$ cat src/rtl/uart_tx_arbiter_if.sv
// rtl/uart_tx_arbiter_if.sv - requester and UART transmitter signals of the tx arbiter
interface uart_tx_arbiter_if #(
  parameter int N_REQ = 4
);
  logic [N_REQ-1:0]   req;
  logic [8*N_REQ-1:0] req_data;
  logic [N_REQ-1:0]   grant;
  logic [N_REQ-1:0]   done;
  logic               err;
  logic               busy;
  logic [2:0]         active_id;
  logic               tx_start;
  logic [7:0]         tx_data;
  logic               tx_busy;
  logic               tx_done;

  modport master (
    input  req, req_data, tx_busy, tx_done,
    output grant, done, err, busy, active_id, tx_start, tx_data
  );

  modport slave (
    output req, req_data, tx_busy, tx_done,
    input  grant, done, err, busy, active_id, tx_start, tx_data
  );
endinterface

$ cat src/rtl/uart_tx_arbiter.sv
// rtl/uart_tx_arbiter.sv - round-robin arbiter sharing one UART transmitter among N_REQ requesters
module uart_tx_arbiter #(
  parameter int N_REQ       = 4,
  parameter int TIMEOUT_CYC = 4096
) (
  input  logic              clk,
  input  logic              reset,
  uart_tx_arbiter_if.master bus
);
  localparam int CW = $clog2(TIMEOUT_CYC + 1);
  localparam int IW = (N_REQ > 1) ? $clog2(N_REQ) : 1;

  typedef enum logic [1:0] {IDLE, ISSUE, WAIT_BUSY, WAIT_DONE} state_t;

  state_t        state, state_nxt;
  logic [2:0]    last_ptr, active_id, winner;
  logic [IW-1:0] sel;
  logic [7:0]    tx_data_q, win_byte;
  logic [CW-1:0] cnt;
  logic          found, go, waiting, timed_out;

  // First requesting index after last_ptr, wrapping around.
  always_comb begin
    sel    = '0;
    winner = '0;
    found  = 1'b0;
    for (int k = 1; k <= N_REQ; k++) begin
      sel = IW'((int'(last_ptr) + k) % N_REQ);
      if (!found && bus.req[sel]) begin
        found  = 1'b1;
        winner = 3'(sel);
      end
    end
  end

  always_comb begin
    win_byte = '0;
    for (int i = 0; i < N_REQ; i++)
      if (winner == 3'(i)) win_byte = bus.req_data[8*i +: 8];
  end

  // grant is decided combinationally in IDLE; reset gates it so it is 0 while reset is held.
  assign go        = found && !bus.tx_busy && !reset;
  assign waiting   = (state == WAIT_BUSY) || (state == WAIT_DONE);
  assign timed_out = (cnt == CW'(TIMEOUT_CYC - 1));

  always_ff @(posedge clk or posedge reset) begin
    if (reset) state <= IDLE;
    else       state <= state_nxt;
  end

  always_comb begin
    state_nxt    = state;
    bus.grant    = '0;
    bus.done     = '0;
    bus.err      = 1'b0;
    bus.tx_start = 1'b0;
    case (state)
      IDLE: begin
        if (go) begin
          bus.grant = N_REQ'(1) << winner;
          state_nxt = ISSUE;
        end
      end
      ISSUE: begin
        bus.tx_start = 1'b1;
        state_nxt    = WAIT_BUSY;
      end
      WAIT_BUSY, WAIT_DONE: begin
        // A completion seen in the same cycle as the timeout still counts as done.
        if (bus.tx_done) begin
          bus.done  = N_REQ'(1) << active_id;
          state_nxt = IDLE;
        end else if (timed_out) begin
          bus.err   = 1'b1;
          state_nxt = IDLE;
        end else if (state == WAIT_BUSY && bus.tx_busy) begin
          state_nxt = WAIT_DONE;
        end
      end
      default: state_nxt = IDLE;
    endcase
  end

  always_ff @(posedge clk or posedge reset) begin
    if (reset) begin
      last_ptr  <= 3'(N_REQ - 1);
      active_id <= '0;
      tx_data_q <= '0;
      cnt       <= '0;
    end else begin
      if (state == IDLE && go) begin
        active_id <= winner;
        tx_data_q <= win_byte;
      end
      if (state == ISSUE)  cnt <= '0;
      else if (waiting)    cnt <= cnt + CW'(1);
      if (waiting && (bus.tx_done || timed_out)) last_ptr <= active_id;
    end
  end

  assign bus.busy      = (state != IDLE);
  assign bus.tx_data   = tx_data_q;
  assign bus.active_id = active_id;
endmodule

$ cat src/flat_wrapper.sv
// flat-port wrapper written by rule: the top's interface ports become plain ports
module uart_tx_arbiter_flat 
#(
  parameter int N_REQ       = 4,
  parameter int TIMEOUT_CYC = 4096
)
  (clk, reset, bus_req, bus_req_data, bus_tx_busy, bus_tx_done, bus_grant, bus_done, bus_err, bus_busy, bus_active_id, bus_tx_start, bus_tx_data);
  uart_tx_arbiter_if #(.N_REQ(N_REQ)) bus_i ();
  input  logic clk;
  input  logic reset;
  input wire logic [$bits(bus_i.req)-1:0] bus_req;
  input wire logic [$bits(bus_i.req_data)-1:0] bus_req_data;
  input wire logic [$bits(bus_i.tx_busy)-1:0] bus_tx_busy;
  input wire logic [$bits(bus_i.tx_done)-1:0] bus_tx_done;
  output wire logic [$bits(bus_i.grant)-1:0] bus_grant;
  output wire logic [$bits(bus_i.done)-1:0] bus_done;
  output wire logic [$bits(bus_i.err)-1:0] bus_err;
  output wire logic [$bits(bus_i.busy)-1:0] bus_busy;
  output wire logic [$bits(bus_i.active_id)-1:0] bus_active_id;
  output wire logic [$bits(bus_i.tx_start)-1:0] bus_tx_start;
  output wire logic [$bits(bus_i.tx_data)-1:0] bus_tx_data;
  assign bus_i.req = bus_req;
  assign bus_i.req_data = bus_req_data;
  assign bus_i.tx_busy = bus_tx_busy;
  assign bus_i.tx_done = bus_tx_done;
  assign bus_grant = bus_i.grant;
  assign bus_done = bus_i.done;
  assign bus_err = bus_i.err;
  assign bus_busy = bus_i.busy;
  assign bus_active_id = bus_i.active_id;
  assign bus_tx_start = bus_i.tx_start;
  assign bus_tx_data = bus_i.tx_data;
  uart_tx_arbiter #(.N_REQ(N_REQ), .TIMEOUT_CYC(TIMEOUT_CYC)) u_core (.clk(clk), .reset(reset), .bus(bus_i));
endmodule
$ cat config.mk
export PLATFORM = asap7
export DESIGN_NAME = uart_tx_arbiter_flat
export DESIGN_NICKNAME = d
export VERILOG_FILES = /design/src/rtl/uart_tx_arbiter_if.sv /design/src/rtl/uart_tx_arbiter.sv /design/src/flat_wrapper.sv
export SDC_FILE = /design/constraint.sdc
export NUM_CORES = 1
export LEC_CHECK = 0
export BUFFER_PORTS_ARGS = -buffer_cell BUFx4_ASAP7_75t_R
export CELL_PAD_IN_SITES_DETAIL_PLACEMENT = 1
export CELL_PAD_IN_SITES_GLOBAL_PLACEMENT = 2
export CORE_UTILIZATION = 32
export CORNER = BC
export CTS_CLUSTER_DIAMETER = 25
export CTS_CLUSTER_SIZE = 10
export DETAILED_ROUTE_END_ITERATION = 12
export PLACE_DENSITY_LB_ADDON = 0.1
export REMOVE_ABC_BUFFERS = 1
export SYNTH_ARGS = -nofsm -noshare
export SYNTH_HDL_FRONTEND = slang
export SYNTH_SLANG_ARGS = --single-unit
$ cat constraint.sdc
# times in ps, capacitances in fF
create_clock -name clk -period 295 [get_ports clk]
set_input_delay 73.75 -clock clk [delete_from_list [all_inputs] [get_ports clk]]
set_output_delay 73.75 -clock clk [all_outputs]
set_load 0.5 [all_outputs]
==> metrics.md, run 1 <==
| Metric | Value |
|---|---|
| Num CTS Buffers | 3 |
| Busiest grt layer | M2 |
| RSZ-0062 raised after global routing | yes |
| Final Max Tran Viols | 0 |
| Placed insts | around 350 |
| GR Layer Usage M3 | 12.2% |
| Post-DP HPWL | roughly 480 µm |
| Seq/Total Area, Yosys | 40.0% |
| Pre-CTS WS | 18.9 ps |
| Least-Margin Pin Slew | 80.5 ps |
| Die Height | around 11 µm |
| Gate power share | 52.5% |
| Number of H-tree levels | 1 |
| Worst rel slew slack | 74.9% |
| Hold Path Class | reg2reg |
| Post-DR vias/cell | 5.97 |
| Seq. cell area | 10.2 µm² |
| Hold depth | 1 |
| Status | finished, final reports clean |
| Area taken by multi-input logic gates | 12.8 µm² |
| I/O Pins | 62 |
| Finished Core Util | 45.9% |
| Pwr dens | 17900 nW/µm² |
| Antenna Cells | 0 |
| CP Launch Type | flop |
| Reg power frac | a little over a third |
| Share of cells above drive strength 1 | 43.0% |
| Initial Utilization | 33.2% |
| M4 Usage GRT | 4.19% |
| Router iterations before antenna repair | 4 |
| Die footprint | 120 µm² |
| Layout net count | 332 |
| MaxCap Viol Count | 0 |
| Worst vdd ir | 3.37 mV |
| Cells after Synth | ~200 |
| Netlist cell types | 26 |
| Tmin final | 292 ps |
| GRT Resource Usage Total | 6.34% |
| Detailed Route WL | between 600 and 700 µm |
| Final Cell Area | 35.3 µm² |
| Final instance count without filler cells | ~360 |
| Grt ovf | 0 |
| Fillers | 553 |
| Gpl congestion | 0.510 |
| WS Path Type | reg2out |
| Final Setup Violations | 0 |
| Syn Area/Cell | 0.127 µm² |
| Worst hold slack | 46.1 ps |
| Fmax | between 3 and 4 GHz |
| Slowest CP cell | DFFASRHQNx1 |
| Routed wire per std cell | 1.71 µm |
| Core Area | 77.0 µm² |
| Largest net degree at the start of global routing | 17 |
| Sw Share | 35.6% |
| TritonCTS clock tree | done |
| Clock Root Buffer | BUFx2 |
| Mapped cell area | 25.6 µm² |
| Crit-path cells | OR2x2 -> OR4x2 -> OR4x1 -> OR3x1 -> INVx1 -> BUFx4f |
| Worst path max stage delay | 51 ps |
| Leakage | just under 20 nW |
| Hold_buf cts | 0 |
| Remaining DRCs | 0 |
| Row Count | 32 |
| Seq cells post-synth | 27 |
| Layout area overhead | 38.1% |
| Worst-path clk slew | 32 ps |
| Initial DRC Count | 58 |
| Vias | about 2100 |
| DRT antenna net count | 0 |
| Endpoint class of the critical path | primary output |
| Final setup margin | 3.26 ps |
| Period utilisation layout | between 90% and 100% |
| Vias in the first global route | ~2200 |
| Clock Sinks | 27 |
| First-pass GRT wire length | ~1.0 mm |
| Clock Power Share | about an eighth |
| WP data required | 221 ps |
| Clk_skew | between 4 and 5 ps |
| WP data arrival | 218 ps |
| Placed cell areas | approximately 35 µm² |
| Die X | between 10 and 15 µm |
| Port bufs | 60 |
| Reg2Reg Depth | 7 |
| M2 Usage GRT | 12.9% |
| Final Hold Viols | 0 |
| Pint | 0.000408 W |
| Net Switching | 0.000225 W |
| Max FO, Critical Path | 3 |
| Worst-skew pair later-pin latency | 39 ps |
| Synth warnings | 1 |
| Clock tree buffer depth | 2 |
[final timing paths]
| kind | slack, ps | from | end |
|---|---|---|---|
| min reg2reg | 46 | u_core.bus.active_id[1]$_DFFE_PP0P_ | u_core.bus.active_id[1]$_DFFE_PP0P_ |
| max reg2reg | 67 | u_core.cnt[1]$_DFFE_PP0P_ | u_core.cnt[11]$_DFFE_PP0P_ |
| max in group asynchronous | 183 | reset | u_core.bus.active_id[1]$_DFFE_PP0P_ |
| min | 46 | u_core.bus.active_id[1]$_DFFE_PP0P_ | u_core.bus.active_id[1]$_DFFE_PP0P_ |
| min in group asynchronous | 54 | reset | u_core.cnt[1]$_DFFE_PP0P_ |
| max | 3 | u_core.cnt[1]$_DFFE_PP0P_ | bus_err |
[routing by layer]
layer	up-vias	wire length, µm
M6	0	0
M5	0	23
M2	1142	231
M1	839	-
M4	29	72
M3	111	279
M7	-	0
[logic make-up after synthesis]
family                    Yosys count  share of synthesized area, %
xor gates and xnor gates            1                         0.627
AOI/OAI and AO/OA                  54                          24.9
buffers and inverters              49                          9.52
and+or+nand+nor                    68                          24.6
other                               2                         0.342
DFF                                27                          40.0
[what timing repair did]
item / 4_1_cts / 5_1_grt
setup endpoints to repair: 1 / 1
setup buffers: 1 / 1
pin swaps: 4 / 0
gates resized for setup: 1 / 0
[cells in the mapped netlist]
library cell,instances,area (µm²)
AND2x2,19,1.66
AND3x1,11,0.962
AO21x1,12,1.05
AO21x2,1,0.102
AO221x1,16,2.33
AO22x1,1,0.131
BUFx2,10,0.729
DFFASRHQNx1,27,10.2
INVx1,39,1.71
NAND2x1,5,0.437
NAND2x2,1,0.146
NOR2x1,12,1.05
NOR3x1,1,0.160
OA211x2,15,1.75
OA21x2,5,0.510
OAI21x1,3,0.350
OAI22x1,1,0.146
OR2x2,4,0.350
OR3x1,5,0.437
OR3x2,2,0.204
OR3x4,2,0.262
OR4x1,5,0.510
OR4x2,1,0.117
TIEHIx1,1,0.0437
TIELOx1,1,0.0437
XNOR2x2,1,0.160
[metrics by stage]
stage	total power, W	TNS [ps]
3_3_place_gp	0.000556	0
6_report	0.000633	0
2_1_floorplan	0.000429	0
4_1_cts	0.000637	-2.10
3_5_place_dp	0.000557	0
5_1_grt	0.000660	-4.63
[power by group through the flow]
stage | Sequential [W] | Clock, W | Combinational, W
CTS | 0.000222 | 0.0000818 | 0.000332
global route | 0.000225 | 0.0000849 | 0.000350
finish | 0.000221 | 0.0000797 | 0.000333
global placement | 0.000225 | 0 | 0.000331
detailed placement | 0.000226 | 0 | 0.000332
floorplan | 0.000232 | 0 | 0.000197
[sequential cells by signal (all words and copies together) (netlist names)]
register,count
u_core.bus.active_id,2
u_core.bus.tx_data,8
u_core.cnt,13
u_core.last_ptr,2
u_core.state,2
[cell type report]
cell class,count,area share (%)
repair buffers,70,19.9
well taps,64,5.28
multi-input cells,123,36.3
clock buffers,4,1.28
inverters,39,4.83
flip-flops and latches,27,29.0
tie cells,28,3.47
[critical path, delay by kind of cell (launching register included)]
kind                   cells  cell delay [ps]
buffers and inverters      2               19
DFF                        1               51
and+or+nand+nor            4              109
[cells in the final DEF (no fill, tap or decap)]
cell / netlist / layout
BUFx4: 0 / 59
INVx1: 39 / 39
DFFASRHQNx1: 27 / 27
TIEHIx1: 1 / 27
AND2x2: 19 / 19
AO221x1: 16 / 16
OA211x2: 15 / 15
NOR2x1: 12 / 12
AO21x1: 12 / 12
AND3x1: 11 / 11
BUFx3: 0 / 10
OR3x1: 5 / 5
OR4x1: 5 / 5
NAND2x1: 5 / 5
OA21x2: 5 / 5
OR2x2: 4 / 4
OAI21x1: 3 / 3
BUFx2: 10 / 3
OR3x2: 2 / 2
OR3x4: 2 / 2
NAND2x2: 1 / 1
OR4x2: 1 / 1
AO22x1: 1 / 1
NOR3x1: 1 / 1
XNOR2x2: 1 / 1
OAI22x1: 1 / 1
AO21x2: 1 / 1
TIELOx1: 1 / 1
BUFx12: 0 / 1
BUFx4f: 0 / 1
(Power assumes the default switching activity.)
==> run 2, diff against run 1 <==
--- a/config.mk
+++ b/config.mk
@@ -14,6 +14,7 @@
 export CTS_CLUSTER_SIZE = 10
 export DETAILED_ROUTE_END_ITERATION = 12
 export PLACE_DENSITY_LB_ADDON = 0.1
+export RECOVER_POWER = 100
 export REMOVE_ABC_BUFFERS = 1
 export SYNTH_ARGS = -nofsm -noshare
 export SYNTH_HDL_FRONTEND = slang
==> run 2 against run 1 <==
Global-route usage unchanged. Final cell count is the same. Die area unchanged. Clock skew rose by 0.15 ps. Setup slack gained 0.19 ps. Combinational power barely moved.
==> metrics.md, run 2 (synthesized netlist as in run 1, its figures left out) <==
| Metric | Value |
|---|---|
| I/O Pins | 62 (unchanged) |
| Detailed Route WL | 607 µm (unchanged) |
| Final Cell Area | 35.3 µm² (about the same) |
| Reg power frac | 35.0% (was 34.9%) |
| Tmin final | 292 ps (about the same) |
| Reg2reg start | u_core.cnt[1]$_DFFE_PP0P_ (unchanged) |
| Leakage | 19.3 nW (was 19.4 nW) |
| Most common cell after layout, fill and taps aside | BUFx4 (unchanged) |
| M4 Usage GRT | 4.19% (unchanged) |
| Final Setup Violations | 0 (unchanged) |
| Cell family with the largest share of critical-path delay | simple AND/OR/NAND/NOR gates (unchanged) |
| Router iterations before antenna repair | 3 (was 4) |
| First-pass GRT wire length | 1.01 mm (unchanged) |
| MaxCap Viol Count | 0 (unchanged) |
| Post-DR vias/cell | 6.01 (was 5.97) |
| Clock tree buffer depth | 2 (unchanged) |
| CP Launch Point | u_core.cnt[1]$_DFFE_PP0P_ (unchanged) |
| Net Switching | 0.000225 W (about the same) |
| WP data required | 221 ps (about the same) |
| Core Area | 77.0 µm² (unchanged) |
| Period utilisation layout | 98.8% (was 98.9%) |
| CP Launch Type | flop (unchanged) |
| Gpl congestion | 0.510 (unchanged) |
| Clock Sinks | 27 (unchanged) |
| Initial Utilization | 33.2% (unchanged) |
| TritonCTS clock tree | done (unchanged) |
| Placed cell areas | 34.7 µm² (unchanged) |
| Pint | 0.000406 W (was 0.000408 W) |
| Num CTS Buffers | 3 (unchanged) |
| Worst-skew pair later-pin latency | 39 ps (about the same) |
| Hold Path Class | reg2reg (unchanged) |
| Die Height | 10.9 µm (unchanged) |
| DRT antenna net count | 0 (unchanged) |
| Sw Share | 35.6% (about the same) |
| Routed wire per std cell | 1.71 µm (unchanged) |
| Clk_skew | 4.56 ps (was 4.41 ps) |
| Max FO, Critical Path | 3 (unchanged) |
| Remaining DRCs | 0 (unchanged) |
| Clock Power Share | 12.6% (about the same) |
| Slowest CP cell | DFFASRHQNx1 (unchanged) |
| Fillers | 550 (was 553) |
| Reg2Reg Depth | 7 (unchanged) |
| Vias | 2134 (was 2121) |
| Layout area overhead | 37.8% (was 38.1%) |
| Final Max Tran Viols | 0 (unchanged) |
| Buf/Inv on CP | 2 (unchanged) |
| Port bufs | 60 (unchanged) |
| Biggest register | u_core.cnt (unchanged) |
| Commonest non-fill, non-tap cells in the layout | BUFx4, INVx1, DFFASRHQNx1, TIEHIx1, AND2x2 (unchanged) |
| WS Path Type | reg2out (unchanged) |
| Antenna Cells | 0 (unchanged) |
| GR Layer Usage M3 | 12.2% (unchanged) |
| Share of cells above drive strength 1 | 43.0% (unchanged) |
| Worst path max stage delay | 51 ps (about the same) |
| Grt ovf | 0 (unchanged) |
| Post-DP HPWL | 480 µm (unchanged) |
| GRT Resource Usage Total | 6.34% (unchanged) |
| Seq. cell area | 10.2 µm² (unchanged) |
| Gate power share | 52.4% (was 52.5%) |
| Largest net degree at the start of global routing | 17 (unchanged) |
| Worst hold start | u_core.bus.active_id[1]$_DFFE_PP0P_ (unchanged) |
| Hold Path End | u_core.bus.active_id[1]$_DFFE_PP0P_ (unchanged) |
| Hold depth | 1 (unchanged) |
| Pwr dens | 17900 nW/µm² (about the same) |
| Final Hold Viols | 0 (unchanged) |
| Crit-path cells | OR2x2 -> OR4x2 -> OR4x1 -> OR3x1 -> INVx1 -> BUFx4f (unchanged) |
| Fmax | 3.43 GHz (about the same) |
| Initial DRC Count | 58 (unchanged) |
| Worst rel slew slack | 75.1% (was 74.9%) |
| Vias in the first global route | 2213 (unchanged) |
| Status | finished, final reports clean (unchanged) |
| Endpoint class of the critical path | primary output (unchanged) |
| Die X | 10.9 µm (unchanged) |
| Least-Margin Pin Slew | 79.7 ps (was 80.5 ps) |
| Area taken by multi-input logic gates | 12.8 µm² (unchanged) |
| Row Count | 32 (unchanged) |
| Largest register FFs | 13 (unchanged) |
| Busiest grt layer | M2 (unchanged) |
| M2 Usage GRT | 12.9% (unchanged) |
| Clock Root Buffer | BUFx2 (unchanged) |
| FF-to-FF End | u_core.cnt[11]$_DFFE_PP0P_ (unchanged) |
| Hold_buf cts | 0 (unchanged) |
| WP data arrival | 218 ps (about the same) |
| Worst vdd ir | 3.36 mV (was 3.37 mV) |
| Worst-path clk slew | 32 ps (about the same) |
| RSZ-0062 raised after global routing | yes (unchanged) |
| Number of H-tree levels | 1 (unchanged) |
| Die footprint | 120 µm² (unchanged) |
| Layout net count | 332 (unchanged) |
| Slack of the worst reg-to-reg path | 67 ps (about the same) |
| Finished Core Util | 45.8% (was 45.9%) |
==> run 2: cell count changes in the layout (fill, tap and decap cells not counted) <==
| cell | previous run | this run |
|---|---|---|
| BUFx2 | 3 | 7 |
| BUFx3 | 10 | 6 |
==> run 2: worst max-delay path by stage <==
stage                               to  slack (ps)  depth (start not counted)
after floorplan           bus_grant[1]          18                          5
after global placement    bus_grant[1]          21                          7
after detailed placement  bus_grant[1]          19                          7
after CTS                      bus_err          -2                          6
after global routing           bus_err          -5                          6
final                          bus_err           3                          6
==> run 2: power by group through the flow <==
stage | logic, W | clock network (W) | registers [W]
floorplan | 0.000197 | 0 | 0.000232
detailed placement | 0.000332 | 0 | 0.000226
global route | 0.000349 | 0.0000849 | 0.000225
finish | 0.000331 | 0.0000795 | 0.000221
CTS | 0.000332 | 0.0000818 | 0.000222
global placement | 0.000331 | 0 | 0.000225
==> run 2: routing by layer <==
metal / up-vias / routed length, µm
M1: 839 / -
M6: 0 / 0
M3: 111 / 283
M5: 0 / 23
M2: 1155 / 227
M4: 29 / 72
M7: - / 0
==> run 2: layout make-up <==
| class | count | area share (%) |
|---|---|---|
| Multi-Input combinational cell | 123 | 36.4 |
| Inverter | 39 | 4.84 |
| Clock buffer | 4 | 1.28 |
| Tap cell | 64 | 5.29 |
| Tie cell | 28 | 3.47 |
| Timing Repair Buffer | 70 | 19.7 |
| Sequential cell | 27 | 29.0 |
==> run 2: metrics by stage <==
step	total power [W]	std cells	setup TNS (ps)	setup slack [ps]	hold WS [ps]
global route	0.000658	355	-4.63	-4.63	47.6
finish	0.000631	355	0	3.46	45.9
detailed placement	0.000557	349	0	18.9	46.3
global placement	0.000556	349	0	20.6	45.2
CTS	0.000637	354	-2.10	-2.10	46.6
floorplan	0.000429	217	0	18.2	42.4
==> run 2: repair_timing <==
action,in CTS,in global routing
gates resized for setup,1,0
pin swaps,4,0
endpoints found under the setup margin,1,1
setup buffers,1,1
==> run 3, diff against run 2 <==
--- a/config.mk
+++ b/config.mk
@@ -13,7 +13,8 @@
 export CTS_CLUSTER_DIAMETER = 25
 export CTS_CLUSTER_SIZE = 10
 export DETAILED_ROUTE_END_ITERATION = 12
-export PLACE_DENSITY_LB_ADDON = 0.1
+export HOLD_SLACK_MARGIN = 15.0
+export PLACE_DENSITY = 0.91
 export RECOVER_POWER = 100
 export REMOVE_ABC_BUFFERS = 1
 export SYNTH_ARGS = -nofsm -noshare
==> run 3 against run 2 <==
Final cell count unchanged. Clock-buffer cell count unchanged. Worst hold slack better by 0.63 ps. Register-to-register slack better by 4 ps. Critical path depth unchanged. Sequential power about the same. Wire length down 1.2%. Via count down 1.8%. Global-route usage about the same. Non-clock buffer count unchanged. Setup slack worse by 0.87 ps. Cell area down 0.45%. Critical path type unchanged. Critical endpoint unchanged.
==> metrics.md, run 3 (synthesized netlist as in run 1, its figures left out) <==
| Metric | Value |
|---|---|
| Status | finished, final reports clean (unchanged) |
| Placed insts | 349 (unchanged) |
| DRT M2 WL | 218 µm (was 227 µm) |
| Detailed Route WL | 600 µm (was 607 µm) |
| Reg2Reg Depth | 7 (unchanged) |
| DRT antenna net count | 0 (unchanged) |
| Pwr dens | 17500 nW/µm² (was 17900 nW/µm²) |
| CP Launch Type | flop (unchanged) |
| Final Setup Violations | 0 (unchanged) |
| Worst-path clk slew | 33 ps (was 32 ps) |
| Post-DR vias/cell | 5.90 (was 6.01) |
| Worst setup path endpoint | bus_err (unchanged) |
| Clk_skew | 3.41 ps (was 4.56 ps) |
| Final Max Tran Viols | 0 (unchanged) |
| Final instance count without filler cells | 355 (unchanged) |
| Reg2reg start | u_core.last_ptr[0]$_DFFE_PP1P_ (was u_core.cnt[1]$_DFFE_PP0P_) |
| Largest register FFs | 13 (unchanged) |
| GRT Resource Usage Total | 6.32% (was 6.34%) |
| WS Path Type | reg2out (unchanged) |
| Period utilisation layout | 99.1% (was 98.8%) |
| Area taken by multi-input logic gates | 12.8 µm² (unchanged) |
| Endpoint class of the critical path | primary output (unchanged) |
| MaxCap Viol Count | 0 (unchanged) |
| Worst-skew pair later-pin latency | 38 ps (was 39 ps) |
| TritonCTS clock tree | done (unchanged) |
| Commonest non-fill, non-tap cells in the layout | BUFx4, INVx1, DFFASRHQNx1, TIEHIx1, AND2x2 (unchanged) |
| Worst vdd ir | 2.95 mV (was 3.36 mV) |
| Slack of the worst reg-to-reg path | 71 ps (was 67 ps) |
| Worst path max stage delay | 51 ps (about the same) |
| Layout area overhead | 37.2% (was 37.8%) |
| WP data required | 221 ps (about the same) |
| Clock Root Buffer | BUFx2 (unchanged) |
| Crit-path cells | OR2x2 -> OR4x2 -> OR4x1 -> OR3x1 -> INVx1 -> BUFx4f (unchanged) |
| Port bufs | 60 (unchanged) |
| Least-Margin Pin Slew | 95.5 ps (was 79.7 ps) |
| Fillers | 527 (was 550) |
| Vias in the first global route | 2134 (was 2213) |
| Biggest register | u_core.cnt (unchanged) |
| Hold Path Class | reg2reg (unchanged) |
| FF-to-FF End | u_core.bus.tx_data[5]$_DFFE_PP0P_ (was u_core.cnt[11]$_DFFE_PP0P_) |
| Post-DP HPWL | 473 µm (was 480 µm) |
| Leakage | 19.1 nW (was 19.3 nW) |
| Die footprint | 120 µm² (unchanged) |
| Final Hold Viols | 0 (unchanged) |
| WP data arrival | 219 ps (was 218 ps) |
| Placed cell areas | 34.7 µm² (unchanged) |
| Num CTS Buffers | 3 (unchanged) |
| First-pass GRT wire length | 997 µm (was 1.01 mm) |
| Max FO, Critical Path | 4 (was 3) |
| Clock tree buffer depth | 2 (unchanged) |
| Worst rel slew slack | 70.2% (was 75.1%) |
| Remaining DRCs | 0 (unchanged) |
| Router iterations before antenna repair | 4 (was 3) |
| RSZ-0062 raised after global routing | yes (unchanged) |
| Fmax | 3.42 GHz (was 3.43 GHz) |
| Gpl congestion | 0.516 (was 0.510) |
| Layout net count | 332 (unchanged) |
| WL M4 | 56 µm (was 72 µm) |
| Finished Core Util | 45.6% (was 45.8%) |
| M3 wire length | 288 µm (was 283 µm) |
| Die Height | 10.9 µm (unchanged) |
| Final TNS setup | 0 ps (unchanged) |
| CP Launch Point | u_core.cnt[1]$_DFFE_PP0P_ (unchanged) |
| Core Area | 77.0 µm² (unchanged) |
| Vias | 2095 (was 2134) |
| Routed wire per std cell | 1.69 µm (was 1.71 µm) |
| Seq. cell area | 10.2 µm² (unchanged) |
| Slowest CP cell | DFFASRHQNx1 (unchanged) |
| Clock Sinks | 27 (unchanged) |
| Die X | 10.9 µm (unchanged) |
| Grt ovf | 0 (unchanged) |
| Number of H-tree levels | 1 (unchanged) |
| Most common cell after layout, fill and taps aside | BUFx4 (unchanged) |
| Share of cells above drive strength 1 | 43.0% (unchanged) |
| Initial Utilization | 33.2% (unchanged) |
| Final Cell Area | 35.1 µm² (was 35.3 µm²) |
| Antenna Cells | 0 (unchanged) |
| Tmin final | 292 ps (about the same) |
| Largest net degree at the start of global routing | 28 (was 17) |
| Initial DRC Count | 77 (was 58) |
| Row Count | 32 (unchanged) |
| I/O Pins | 62 (unchanged) |
| Worst hold start | u_core.cnt[2]$_DFFE_PP0P_ (was u_core.bus.active_id[1]$_DFFE_PP0P_) |
-- run 3: layer usage --
| metal | global-route usage (%) | part of all wire (%) | vias to the layer above |
|---|---|---|---|
| M1 | - | - | 839 |
| M2 | 12.7 | 36 | 1119 |
| M3 | 12.4 | 48 | 99 |
| M4 | 3.16 | 9.3 | 38 |
| M5 | 2.76 | 6.3 | 0 |
| M6 | 0 | 0 | 0 |
| M7 | 0 | 0 | - |
-- run 3: final cells by class --
class | count | share of cell area [%]
tie cells | 28 | 3.49
inverters | 39 | 4.86
repair buffers | 70 | 19.8
clock buffers | 4 | 0.831
multi-input cells | 123 | 36.5
well taps | 64 | 5.32
flip-flops and latches | 27 | 29.2
-- run 3: worst min-delay path by stage --
stage | endpoint | slack (ps) | cells after the start
floorplan | u_core.bus.active_id[1]$_DFFE_PP0P_ | 42 | 1
global placement | u_core.cnt[2]$_DFFE_PP0P_ | 45 | 1
detailed placement | u_core.cnt[2]$_DFFE_PP0P_ | 45 | 1
CTS | u_core.cnt[2]$_DFFE_PP0P_ | 46 | 1
global route | u_core.cnt[2]$_DFFE_PP0P_ | 48 | 1
finish | u_core.cnt[2]$_DFFE_PP0P_ | 47 | 1
-- run 3: timing repair --
item,4_1_cts,5_1_grt
endpoints found under the hold margin,0,0
hold buffers,0,0
setup buffers,1,1
pin swaps,4,4
resized for setup,1,0
setup endpoints to repair,1,1
-- run 3: critical path, delay by kind of cell, from the launching register on --
kind / cells / cell delay [ps]
buffers and inverters: 2 / 20
AND/OR/NAND/NOR: 4 / 109
flip-flops: 1 / 51
-- run 3: power breakdown --
| part | switching (W) | total [W] | internal, W | leakage, nW |
|---|---|---|---|---|
| clock network | 0.0000417 | 0.0000600 | 0.0000183 | 0.174 |
| registers | 0.0000372 | 0.000221 | 0.000183 | 3.02 |
| logic | 0.000145 | 0.000333 | 0.000188 | 15.9 |
-- run 3: stage by stage --
step | hold slack [ps] | power (W) | setup WS, ps
global route | 47.7 | 0.000639 | -5.00
floorplan | 42.4 | 0.000429 | 18.2
global placement | 44.9 | 0.000552 | 21.9
finish | 46.6 | 0.000614 | 2.59
CTS | 45.9 | 0.000617 | -2.68
detailed placement | 45.5 | 0.000556 | 18.6
